**src/rtl/spi_master_pkg.sv**
```systemverilog
// Shared definitions for the SPI master.
//   spi_state_e : transfer FSM states
//   MODE_CPOL / MODE_CPHA : bit positions inside the 2-bit {CPOL,CPHA} mode word
package spi_master_pkg;

  typedef enum logic [2:0] {
    ST_IDLE,
    ST_SETUP,
    ST_XFER,
    ST_HOLD,
    ST_DONE
  } spi_state_e;

  localparam int MODE_CPOL = 1;
  localparam int MODE_CPHA = 0;

endpackage

```
**src/rtl/spi_master_clk_gen.sv**
```systemverilog
// SCK timing generator for the SPI master.
// Ports:
//   clk_50m, rst_n : system clock, synchronous active-low reset
//   i_run          : high in SETUP/XFER/HOLD; counters are cleared otherwise
//   i_edge_en      : high in SETUP/XFER, enables SCK edge strobes
//   o_tick         : last cycle of the current half-period
//   o_lead_stb     : SCK leading (odd-numbered) edge happens at this clock edge
//   o_trail_stb    : SCK trailing (even-numbered) edge happens at this clock edge
//   o_last_edge    : the pending edge is edge 2*DATA_W
module spi_clk_gen #(
  parameter int DATA_W  = 8,
  parameter int CLK_DIV = 4
) (
  input  logic clk_50m,
  input  logic rst_n,
  input  logic i_run,
  input  logic i_edge_en,
  output logic o_tick,
  output logic o_lead_stb,
  output logic o_trail_stb,
  output logic o_last_edge
);

  localparam int CNT_W  = $clog2(CLK_DIV);
  localparam int EDGE_W = $clog2(2 * DATA_W + 1);

  logic [CNT_W-1:0]  r_cnt;
  logic [EDGE_W-1:0] r_edge;   // number of SCK edges already emitted
  logic              w_edge_stb;

  always_ff @(posedge clk_50m) begin
    if (!rst_n || !i_run) begin
      r_cnt  <= '0;
      r_edge <= '0;
    end else begin
      if (o_tick) r_cnt <= '0;
      else        r_cnt <= r_cnt + 1'b1;
      if (w_edge_stb) r_edge <= r_edge + 1'b1;
    end
  end

  assign o_tick      = i_run && (r_cnt == CNT_W'(CLK_DIV - 1));
  assign w_edge_stb  = o_tick && i_edge_en;
  // The pending edge number is r_edge+1, so an even count means an odd (leading) edge.
  assign o_lead_stb  = w_edge_stb && !r_edge[0];
  assign o_trail_stb = w_edge_stb &&  r_edge[0];
  assign o_last_edge = (r_edge == EDGE_W'(2 * DATA_W - 1));

endmodule

```
**src/rtl/spi_master.sv**
```systemverilog
// Parametrised SPI master: configurable width, divider, CPOL/CPHA per transfer,
// MISO capture and NUM_CS active-low chip selects. All outputs registered.
// Ports:
//   clk_50m, rst_n         : system clock, synchronous active-low reset
//   spi_start              : transfer request, accepted when spi_busy=0
//   spi_data/mode/cs_sel   : TX word, {CPOL,CPHA}, slave select; latched on accept
//   spi_busy, spi_done     : busy level, one-cycle end-of-transfer pulse
//   spi_rdata              : received word, updated with spi_done
//   sck, cs_n, mosi, miso  : SPI bus
module spi_master
  import spi_master_pkg::*;
#(
  parameter int  DATA_W    = 8,
  parameter int  CLK_DIV   = 4,
  parameter int  NUM_CS    = 1,
  parameter int  MSB_FIRST = 1,
  localparam int SEL_W     = (NUM_CS > 1) ? $clog2(NUM_CS) : 1
) (
  input  logic              clk_50m,
  input  logic              rst_n,
  input  logic              spi_start,
  input  logic [DATA_W-1:0] spi_data,
  input  logic [1:0]        spi_mode,
  input  logic [SEL_W-1:0]  spi_cs_sel,
  output logic              spi_busy,
  output logic              spi_done,
  output logic [DATA_W-1:0] spi_rdata,
  output logic              sck,
  output logic [NUM_CS-1:0] cs_n,
  output logic              mosi,
  input  logic              miso
);

  spi_state_e        r_state, w_next;
  logic [1:0]        r_mode;
  logic [DATA_W-1:0] r_tx, r_rx, r_rdata;
  logic [NUM_CS-1:0] r_cs_n;
  logic              r_sck, r_mosi, r_done, r_busy;
  logic              w_accept, w_run, w_edge_en;
  logic              w_tick, w_lead, w_trail, w_last_edge;
  logic              w_shift_stb, w_sample_stb;

  function automatic logic tx_bit(input logic [DATA_W-1:0] w);
    return (MSB_FIRST != 0) ? w[DATA_W-1] : w[0];
  endfunction

  function automatic logic [DATA_W-1:0] tx_shift(input logic [DATA_W-1:0] w);
    return (MSB_FIRST != 0) ? {w[DATA_W-2:0], 1'b0} : {1'b0, w[DATA_W-1:1]};
  endfunction

  function automatic logic [DATA_W-1:0] rx_shift(input logic [DATA_W-1:0] w, input logic b);
    return (MSB_FIRST != 0) ? {w[DATA_W-2:0], b} : {b, w[DATA_W-1:1]};
  endfunction

  // An out-of-range select matches no line, so every cs_n stays high.
  function automatic logic [NUM_CS-1:0] cs_decode(input logic [SEL_W-1:0] sel);
    logic [NUM_CS-1:0] v;
    v = '1;
    for (int i = 0; i < NUM_CS; i++)
      if (SEL_W'(i) == sel) v[i] = 1'b0;
    return v;
  endfunction

  assign w_accept  = spi_start && !r_busy;
  assign w_run     = (r_state == ST_SETUP) || (r_state == ST_XFER) || (r_state == ST_HOLD);
  assign w_edge_en = (r_state == ST_SETUP) || (r_state == ST_XFER);

  spi_clk_gen #(
    .DATA_W  (DATA_W),
    .CLK_DIV (CLK_DIV)
  ) u_clk_gen (
    .clk_50m     (clk_50m),
    .rst_n       (rst_n),
    .i_run       (w_run),
    .i_edge_en   (w_edge_en),
    .o_tick      (w_tick),
    .o_lead_stb  (w_lead),
    .o_trail_stb (w_trail),
    .o_last_edge (w_last_edge)
  );

  // CPHA=0 preloads the first bit at accept, so the final trailing edge must not shift.
  assign w_shift_stb  = r_mode[MODE_CPHA] ? w_lead  : (w_trail && !w_last_edge);
  assign w_sample_stb = r_mode[MODE_CPHA] ? w_trail : w_lead;

  always_ff @(posedge clk_50m) begin
    if (!rst_n) r_state <= ST_IDLE;
    else        r_state <= w_next;
  end

  always_comb begin
    w_next = r_state;
    unique case (r_state)
      ST_IDLE:  if (w_accept) w_next = ST_SETUP;
      ST_SETUP: if (w_tick) w_next = ST_XFER;
      ST_XFER:  if ((w_lead || w_trail) && w_last_edge) w_next = ST_HOLD;
      ST_HOLD:  if (w_tick) w_next = ST_DONE;
      ST_DONE:  w_next = ST_IDLE;
      default:  w_next = ST_IDLE;
    endcase
  end

  // Control and bus outputs
  always_ff @(posedge clk_50m) begin
    if (!rst_n) begin
      r_mode  <= 2'b00;
      r_sck   <= 1'b0;
      r_cs_n  <= '1;
      r_mosi  <= 1'b0;
      r_done  <= 1'b0;
      r_busy  <= 1'b0;
      r_rdata <= '0;
    end else begin
      r_busy <= (w_next != ST_IDLE);
      r_done <= (r_state == ST_HOLD) && w_tick;
      if (w_accept) begin
        r_mode <= spi_mode;
        r_sck  <= spi_mode[MODE_CPOL];
        r_cs_n <= cs_decode(spi_cs_sel);
        r_mosi <= spi_mode[MODE_CPHA] ? 1'b0 : tx_bit(spi_data);
      end else begin
        if (w_lead || w_trail) r_sck <= ~r_sck;
        if (w_shift_stb) r_mosi <= tx_bit(r_tx);
        if ((r_state == ST_HOLD) && w_tick) begin
          r_cs_n  <= '1;
          r_rdata <= r_rx;
          r_sck   <= r_mode[MODE_CPOL];
        end
        if (r_state == ST_DONE) r_mosi <= 1'b0;
      end
    end
  end

  // Shift registers (data only, no reset)
  always_ff @(posedge clk_50m) begin
    if (w_accept) begin
      r_tx <= spi_mode[MODE_CPHA] ? spi_data : tx_shift(spi_data);
    end else begin
      if (w_shift_stb)  r_tx <= tx_shift(r_tx);
      if (w_sample_stb) r_rx <= rx_shift(r_rx, miso);
    end
  end

  assign spi_busy  = r_busy;
  assign spi_done  = r_done;
  assign spi_rdata = r_rdata;
  assign sck       = r_sck;
  assign cs_n      = r_cs_n;
  assign mosi      = r_mosi;

endmodule
```
**config.mk**
```make
export PLATFORM = asap7
export DESIGN_NAME = spi_master
export DESIGN_NICKNAME = d
export VERILOG_FILES = /design/src/rtl/spi_master_pkg.sv /design/src/rtl/spi_master_clk_gen.sv /design/src/rtl/spi_master.sv
export SDC_FILE = /design/constraint.sdc
export NUM_CORES = 1
export LEC_CHECK = 0
export BUFFER_PORTS_ARGS = -buffer_cell BUFx4_ASAP7_75t_R
export CAP_MARGIN = 20
export CORE_AREA = 1 1 8.3 8.5
export CORNER = WC
export DETAILED_ROUTE_END_ITERATION = 16
export DIE_AREA = 0 0 9.3 9.5
export GPL_TIMING_DRIVEN = 0
export PLACE_DENSITY = 0.78
export SYNTH_ARGS = -nofsm -noshare
export SYNTH_HDL_FRONTEND = slang
export SYNTH_SLANG_ARGS = --single-unit
```
**constraint.sdc**
```tcl
# times in ps, capacitances in fF
create_clock -name clk_50m -period 420 [get_ports clk_50m]
set_input_delay 63 -clock clk_50m [delete_from_list [all_inputs] [get_ports clk_50m]]
set_output_delay 63 -clock clk_50m [all_outputs]
set_load 1 [all_outputs]
```
==> results.sh, run 1 <==
export IMPL_ys_types=28
export IMPL_cts_sinks=40
export IMPL_drt_iter0_markers=9
export IMPL_drive_above_1_share_pct=43.7
export IMPL_vias_per_cell=5.92
export IMPL_antenna_cells=0
export IMPL_start_kind="register"
export IMPL_cts_tree="built"
export IMPL_numCtsBuffers=5
export IMPL_postRouteAntennaNets=0
export IMPL_slowest_stage="DFFHQNx1"
export IMPL_synthXorXnorAreaFrac_pct=3.93
export IMPL_hold_viol_final=0
export IMPL_cp_data_arrival_time_ps=474
export IMPL_dp_worst_setup_slack_ps=-0.655
export IMPL_drc=0
export IMPL_grt_usage_pct=6.82
export IMPL_synth_comb_area_leader="simple AND/OR/NAND/NOR gates"
export IMPL_synthesis_nets=249
export IMPL_gp_congestion=0.498
export IMPL_synth_compound_area_share_pct=21.0
export IMPL_crit_path_cell_trace="OR3x1, OR4x1, BUFx6f, BUFx6f, NAND2x1, OA211x2, BUFx3"
export IMPL_clk_path_buf_depth=2
export IMPL_hold_path_class="in -> reg"
export IMPL_worst_slew_pin_slew_ps=115
export IMPL_syn_area_um2=29.3
export IMPL_coreArea_um2=52.8
export IMPL_cpPeakStageDelay_ps=111
export IMPL_async_reset_ff_share_pct=0
export IMPL_cts_htree_levels=2
export IMPL_period_minus_slack_ps=412
export IMPL_area_growth_pct=20.7
export IMPL_vias=1971
export IMPL_fill_cells=294
export IMPL_outcome="finished, final reports clean"
export IMPL_ios=28
export IMPL_root_buffer="BUFx2"
export IMPL_nNetsFinal=293
export IMPL_final_util_pct=67.0
export IMPL_clk_insertion_delay_late_ps=80
export IMPL_clk_pin_slew_ps=56
export IMPL_powerDensity_nw_per_um2=5530
export IMPL_maxSlewViolCount=0
export IMPL_p_leak_nw=502
export IMPL_synth_seq_cells=40
export IMPL_die_y_um=9.50
export IMPL_first_pass_iters=3
export IMPL_crit_fanout=10
export IMPL_fin_ws_ps=8.45
export IMPL_wirelength_um=466
export IMPL_worstSetupPathType="reg -> reg"
export IMPL_clock_fmax_mhz=2430
export IMPL_dieArea_um2=88.4
export IMPL_fin_hold_ws_ps=19.3
export IMPL_ys_seq_area_share_pct=39.8
export IMPL_synth_flop_cell="DFFHQNx1"
export IMPL_fin_skew_ps=7.33
export IMPL_start_util_pct=55.5
export IMPL_syn_inst=234
export IMPL_grt_pass1_vias=1853
export IMPL_cpMostUsedCell="BUFx6f"
export IMPL_grt_pass1_wl_um=775
export IMPL_required_ps=482
export IMPL_ir_drop_mv=1.51
export IMPL_yosys_area_share_simple_pct=22.5
export IMPL_seqCellArea_um2=11.7
export IMPL_maxCapViolCount=0
export IMPL_rows=27
export IMPL_timing_slew_headroom_pct=63.9
export IMPL_cp_top_family="simple AND/OR/NAND/NOR gates"
export IMPL_final_common_cell="DFFHQNx1"
export IMPL_die_x_um=9.30
export IMPL_portBuffers=25
export IMPL_multi_input_area_um2=14.0
export IMPL_worstSetupEndpointType="register"
export IMPL_synthAdderAreaFrac_pct=0
export IMPL_stdcell_area_um2=35.3
export IMPL_ys_warnings_count=1
export IMPL_dpl_cell_area_um2=33.4
export IMPL_grt_max_degree=13
export IMPL_rsz0062_at_grt="no"
export IMPL_finalSetupViolCount=0
export IMPL_hpwl_um=347
export IMPL_cts_hold_buffers_added=0
export IMPL_wl_per_cell_um=1.40
export IMPL_grt_overflow=0
export IMPL_avgSynthCellArea_um2=0.125
export IMPL_most_common_layout_cells="40 x DFFHQNx1, 34 x INVx1, 27 x NAND2x1"
export IMPL_cp_num_buf_inv=3
export IMPL_period_share_pct=98.0
-- flip-flops by register name (all words and copies together), names as in the netlist --
name,count
sck,1
u_clk_gen.r_edge,5
spi_busy,1
r_state,3
spi_rdata,8
cs_n,1
mosi,1
u_clk_gen.r_cnt,2
r_mode,2
r_rx,8
r_tx,8
-- cells in the mapped netlist, types with 7 or more instances --
cell | number | area, um2
DFFHQNx1 | 40 | 11.7
INVx1 | 34 | 1.49
NAND2x1 | 27 | 2.36
OA211x2 | 22 | 2.57
AO21x1 | 12 | 1.05
AND2x2 | 10 | 0.875
BUFx2 | 10 | 0.729
BUFx3 | 10 | 0.875
NOR2x1 | 9 | 0.787
OA21x2 | 9 | 0.919
AOI21x1 | 8 | 0.933
OR3x1 | 8 | 0.700
AND3x1 | 7 | 0.612
-- worst paths after layout --
kind | start | endpoint | slack, ps | cells after the start
setup / recovery | r_state[0] | spi_rdata[6] | 8 | 7
hold / removal | spi_data[0] | r_tx[0] | 19 | 3
setup reg to reg | r_state[0] | spi_rdata[6] | 8 | 7
hold reg to reg | r_tx[0] | r_tx[0] | 81 | 1
-- through the flow --
step | TNS (ps) | total power, mW | cells
CTS | 0 | 0.196 | 323
global placement | -0.168 | 0.141 | 313
floorplan | 0 | 0.135 | 234
detailed placement | -0.655 | 0.141 | 313
finish | 0 | 0.195 | 333
global route | 0 | 0.201 | 333
-- worst register-to-register path, delay by kind of cell (launching register included) --
family / cells / stage delay [ps]
compound gates: 1 / 41
flops: 1 / 111
simple gates: 3 / 151
buf+inv: 3 / 92
-- cells by family (layout without fill, tap and decap cells) --
family | Yosys count | in the layout
compound gates | 56 | 56
xor+xnor | 7 | 7
buf+inv | 59 | 104
flops | 40 | 40
simple gates | 72 | 72
-- cell type report --
cell class              instances  share of cell area [%]
repair buffers                 37                    9.78
well taps                      54                    4.46
plain buffers                  24                    6.19
inverters                      35                    4.37
clock buffers                   8                    2.52
multi-input cells             135                    39.7
flip-flops and latches         40                    33.0
-- power breakdown --
| group | internal [mW] | switching [mW] |
|---|---|---|
| logic | 0.0184 | 0.0136 |
| clock network | 0.0285 | 0.0287 |
| registers | 0.0997 | 0.00600 |
| total | 0.147 | 0.0482 |
-- what timing repair did --
action | in CTS | in global routing
pin swaps | 0 | 1
gates resized for setup | 0 | 1
endpoints found under the setup margin | 1 | 8
setup buffers | 2 | 10
-- per-layer routing --
metal / wire length (um) / GRT usage [%] / vias to the layer above
M1: - / - / 836
M7: 0 / 0 / -
M4: 28 / 2.53 / 22
M6: 0 / 0 / 0
M3: 235 / 14.2 / 66
M5: 17 / 2.40 / 0
M2: 183 / 14.0 / 1047
Note: power is estimated with default switching activity, not from simulation.
==> run 2: changes to the inputs <==
--- a/config.mk
+++ b/config.mk
@@ -7,12 +7,13 @@
 export LEC_CHECK = 0
 export BUFFER_PORTS_ARGS = -buffer_cell BUFx4_ASAP7_75t_R
 export CAP_MARGIN = 20
-export CORE_AREA = 1 1 8.3 8.5
+export CORE_AREA = 1 1 7.9 8.8
 export CORNER = WC
+export CTS_CLUSTER_SIZE = 28
 export DETAILED_ROUTE_END_ITERATION = 16
-export DIE_AREA = 0 0 9.3 9.5
+export DIE_AREA = 0 0 8.9 9.8
 export GPL_TIMING_DRIVEN = 0
-export PLACE_DENSITY = 0.78
+export PLACE_DENSITY = 0.79
 export SYNTH_ARGS = -nofsm -noshare
 export SYNTH_HDL_FRONTEND = slang
 export SYNTH_SLANG_ARGS = --single-unit
==> run 2 against run 1 <==
Net effect: first-iteration DRC count rose to 4.0 times the previous value; sequential share of layout area rose by 0.48 points; global-route usage is 0.20 points lower; sequential cell count did not move; worst setup slack improved by 2.7 ps; non-clock buffer count fell by 5; clock-buffer cell count fell by 1; combinational power hardly changed; sequential power barely moved; register-to-register slack better by 3 ps; critical path type unchanged.
==> results.sh, run 2 (synthesized netlist as in run 1, its figures left out) <==
export IMPL_rows=28
export IMPL_ir_drop_mv=1.47
export IMPL_area_growth_pct=18.9
export IMPL_crit_fanout=10
export IMPL_grt_overflow=0
export IMPL_maxSlewViolCount=0
export IMPL_portBuffers=25
export IMPL_most_common_layout_cells="40 x DFFHQNx1, 34 x INVx1, 27 x NAND2x1"
export IMPL_p_leak_nw=488
export IMPL_final_util_pct=67.2
export IMPL_cp_data_arrival_time_ps=470
export IMPL_fin_skew_ps=8.28
export IMPL_final_common_cell="DFFHQNx1"
export IMPL_first_pass_iters=2
export IMPL_die_y_um=9.80
export IMPL_fin_hold_ws_ps=20.6
export IMPL_grt_pass1_wl_um=746
export IMPL_cts_htree_levels=2
export IMPL_cts_hold_buffers_added=0
export IMPL_fin_tns_setup_ps=0
export IMPL_required_ps=481
export IMPL_fin_ws_ps=11.2
export IMPL_drc=0
export IMPL_grt_max_degree=13
export IMPL_dp_worst_setup_slack_ps=1.25
export IMPL_gp_congestion=0.510
export IMPL_hpwl_um=333
export IMPL_clock_fmax_mhz=2450
export IMPL_worstSetupEndpointType="register"
export IMPL_stdcell_area_um2=34.8
export IMPL_timing_slew_headroom_pct=67.0
export IMPL_drt_iter0_markers=36
export IMPL_clk_insertion_delay_late_ps=80
export IMPL_hold_viol_final=0
export IMPL_clk_path_buf_depth=2
export IMPL_dieArea_um2=87.2
export IMPL_fin_cells=330
export IMPL_numCtsBuffers=5
export IMPL_outcome="finished, final reports clean"
export IMPL_start_kind="register"
export IMPL_postRouteAntennaNets=0
export IMPL_hold_path_class="in -> reg"
export IMPL_antenna_cells=0
export IMPL_dpl_cell_count=315
export IMPL_coreArea_um2=51.8
export IMPL_wl_per_cell_um=1.36
export IMPL_cts_sinks=40
export IMPL_vias=1926
export IMPL_wirelength_um=448
export IMPL_drive_above_1_share_pct=42.7
export IMPL_finalSetupViolCount=0
export IMPL_maxCapViolCount=0
export IMPL_ios=28
export IMPL_grt_usage_pct=6.62
export IMPL_rsz0062_at_grt="no"
export IMPL_period_minus_slack_ps=409
export IMPL_total_power_mw=0.187
export IMPL_worstSetupPathType="reg -> reg"
export IMPL_vias_per_cell=5.84
export IMPL_nNetsFinal=288
export IMPL_grt_pass1_vias=1830
export IMPL_cts_tree="built"
export IMPL_worst_slew_pin_slew_ps=106
export IMPL_clk_pin_slew_ps=55
export IMPL_fill_cells=297
export IMPL_root_buffer="BUFx2"
export IMPL_start_util_pct=56.5
export IMPL_die_x_um=8.90
export IMPL_powerDensity_nw_per_um2=5360
export IMPL_period_share_pct=97.3
export IMPL_dpl_cell_area_um2=33.5
run 2: cell types whose count changed in the layout (fill, tap and decap cells not counted):
cell	before	now
BUFx2	25	23
BUFx3	12	10
BUFx10	2	1
BUFx4f	1	0
INVx3	0	1
run 2: timing repair:
action                     in CTS  in global routing
setup buffers                   2                  5
setup endpoints to repair       1                  7
gates resized for setup         0                  1
pin swaps                       0                  1
run 2: where the power goes:
part | internal [mW] | switching, mW
clock network | 0.0200 | 0.0285
logic | 0.0186 | 0.0135
registers | 0.0997 | 0.00594
run 2: per-layer routing:
metal	GRT usage [%]	up-vias	wire, um
M7	0	-	0
M6	0	0	0
M5	3.05	0	20
M4	2.30	24	30
M3	13.0	68	218
M2	14.0	1009	179
M1	-	825	-
run 2: area by class of cell:
type | instances | area [um2] | share of cell area, %
sequential | 40 | 11.7 | 33.5
multi-input combinational | 135 | 14.0 | 40.2
clock buffer | 7 | 0.642 | 1.84
inverter | 35 | 1.55 | 4.44
tap | 56 | 1.63 | 4.69
clock inverter | 1 | 0.0729 | 0.209
buffer | 24 | 2.19 | 6.28
timing repair buffer | 32 | 3.06 | 8.79
run 2: worst max-delay path: stages (launching register included):
cell and delay (ps):
DFFHQNx1 111, OR3x1 59, OR4x1 65, BUFx6f 37
BUFx6f 35, NAND2x1 16, OA211x2 41, BUFx3 24
run 2: worst paths after layout:
check / from / to / slack, ps / cells after the start
worst max-delay path: r_state[0] / spi_rdata[6] / 11 / 7
worst min-delay path: spi_data[0] / r_tx[0] / 21 / 3
worst max register to register: r_state[0] / spi_rdata[6] / 11 / 7
worst min register to register: r_tx[0] / r_tx[0] / 81 / 1
==> run 3: changes to the inputs <==
--- a/config.mk
+++ b/config.mk
@@ -7,13 +7,12 @@
 export LEC_CHECK = 0
 export BUFFER_PORTS_ARGS = -buffer_cell BUFx4_ASAP7_75t_R
 export CAP_MARGIN = 20
-export CORE_AREA = 1 1 7.9 8.8
+export CORE_AREA = 1 1 10.6 11.7
 export CORNER = WC
 export CTS_CLUSTER_SIZE = 28
 export DETAILED_ROUTE_END_ITERATION = 16
-export DIE_AREA = 0 0 8.9 9.8
+export DIE_AREA = 0 0 11.6 12.7
 export GPL_TIMING_DRIVEN = 0
-export PLACE_DENSITY = 0.79
 export SYNTH_ARGS = -nofsm -noshare
 export SYNTH_HDL_FRONTEND = slang
 export SYNTH_SLANG_ARGS = --single-unit
==> run 3 against run 2 <==
Net effect: sequential share of layout area fell by 0.37 points; die area rose by 69%; clock-buffer cell count rose by 1; global-route usage fell by 2.2 points; critical path depth did not move; via count fell by 1.8%; worst hold slack got worse by 1.5 ps; register-to-register slack improved by 2 ps; first-iteration DRC count fell by 17%; sequential cell count did not move; highest routed layer unchanged.
==> results.sh, run 3 (synthesized netlist as in run 1, its figures left out) <==
export IMPL_first_pass_iters=4
export IMPL_rows=39
export IMPL_p_leak_nw=481
export IMPL_antenna_cells=0
export IMPL_final_common_cell="DFFHQNx1"
export IMPL_ir_drop_mv=1.67
export IMPL_worst_slew_pin_slew_ps=113
export IMPL_crit_fanout=10
export IMPL_grt_max_degree=12
export IMPL_period_minus_slack_ps=407
export IMPL_start_util_pct=29.1
export IMPL_die_x_um=11.6
export IMPL_area_growth_pct=20.3
export IMPL_period_share_pct=97.0
export IMPL_reg2reg_slack_ps=13
export IMPL_total_power_mw=0.182
export IMPL_vias_per_cell=5.44
export IMPL_drc=0
export IMPL_timing_slew_headroom_pct=64.7
export IMPL_fill_cells=521
export IMPL_clk_insertion_delay_late_ps=79
export IMPL_clk_path_buf_depth=2
export IMPL_numCtsBuffers=5
export IMPL_worstSetupPathType="reg -> reg"
export IMPL_pwr_share_clk_pct=24.3
export IMPL_maxCapViolCount=0
export IMPL_powerDensity_nw_per_um2=5180
export IMPL_coreArea_um2=101
export IMPL_die_y_um=12.7
export IMPL_p_comb_share_pct=17.7
export IMPL_seqCellArea_um2=11.7
export IMPL_cts_tree="built"
export IMPL_cts_hold_buffers_added=0
export IMPL_hold_viol_final=0
export IMPL_portBuffers=25
export IMPL_worstSetupEndpointType="register"
export IMPL_swShare_pct=25.9
export IMPL_wl_per_cell_um=1.43
export IMPL_cp_data_arrival_time_ps=467
export IMPL_finalSetupViolCount=0
export IMPL_rsz0062_at_grt="no"
export IMPL_hold_path_class="in -> reg"
export IMPL_fin_skew_ps=7.49
export IMPL_drive_above_1_share_pct=42.2
export IMPL_fin_tns_setup_ps=0
export IMPL_grt_usage_pct=4.43
export IMPL_wirelength_um=496
export IMPL_power_internal_mw=0.135
export IMPL_maxSlewViolCount=0
export IMPL_grt_pass1_wl_um=856
export IMPL_dieArea_um2=147
export IMPL_grt_pass1_vias=1885
export IMPL_p_switching_mw=0.0473
export IMPL_seqPwrFrac_pct=58.0
export IMPL_start_kind="register"
export IMPL_required_ps=480
export IMPL_ios=28
export IMPL_gp_congestion=0.512
export IMPL_cts_sinks=40
export IMPL_hpwl_um=359
export IMPL_clock_fmax_mhz=2460
export IMPL_cts_htree_levels=2
export IMPL_vias=1892
export IMPL_postRouteAntennaNets=0
export IMPL_most_common_layout_cells="40 x DFFHQNx1, 34 x INVx1, 27 x NAND2x1"
export IMPL_outcome="finished, final reports clean"
export IMPL_nNetsFinal=284
export IMPL_drt_iter0_markers=30
export IMPL_multi_input_area_um2=14.1
export IMPL_grt_overflow=0
export IMPL_root_buffer="BUFx2"
export IMPL_clk_pin_slew_ps=56
## run 3: power groups by stage
stage          combinational [mW]  clock [mW]  sequential (mW)
2_1_floorplan              0.0255           0            0.109
3_3_place_gp               0.0317           0            0.110
3_5_place_dp               0.0319           0            0.110
4_1_cts                    0.0324      0.0456            0.106
5_1_grt                    0.0343      0.0484            0.107
6_report                   0.0323      0.0443            0.106
## run 3: path summary, 6_finish.rpt
| path | cells after the start | end | from |
|---|---|---|---|
| worst min register to register | 1 | r_tx[0] | r_tx[0] |
| worst max register to register | 7 | spi_rdata[6] | u_clk_gen.r_cnt[0] |
| worst min-delay path | 3 | r_tx[0] | spi_data[0] |
| worst max-delay path | 7 | spi_rdata[6] | u_clk_gen.r_cnt[0] |
## run 3: through the flow
stage | worst slack [ps] | utilization, % | hold slack, ps | instances | instance area (um2)
after floorplan | 19.9 | - | 73.3 | 234 | 29.3
after global placement | 0.495 | 33.9 | 81.4 | 337 | 34.1
after detailed placement | 3.62 | 33.9 | 81.7 | 337 | 34.1
after CTS | 8.21 | 34.7 | 16.0 | 348 | 34.9
after global routing | 0.207 | 35.0 | 11.1 | 348 | 35.2
final | 12.7 | 35.0 | 19.1 | 348 | 35.2
## run 3: worst max-delay path, stage by stage (launching register included)
cell and delay, ps:
DFFHQNx1 111, OR3x1 58, OR4x1 65, BUFx6f 38, BUFx6f 34, NAND2x1 16, OA211x2 41, BUFx3 24
## run 3: metal layers
metal	wire length, um	GRT usage (%)	part of all wire, %
M2	207	9.88	42
M3	228	8.52	46
M4	44	1.81	8.9
M5	16	1.52	3.2
M6	0	0	0
M7	0	0	0
## run 3: area by class of cell
type,instances,area share [%]
buffer,24,6.21
clock buffer,8,1.78
sequential,40,33.1
inverter,35,4.39
multi-input combinational,135,40.2
tap,78,6.46
timing repair buffer,28,7.87
## run 3: what timing repair did
item	in CTS	in global routing
gates resized for setup	0	2
setup buffers	3	0
pin swaps	1	1
setup endpoints to repair	1	9
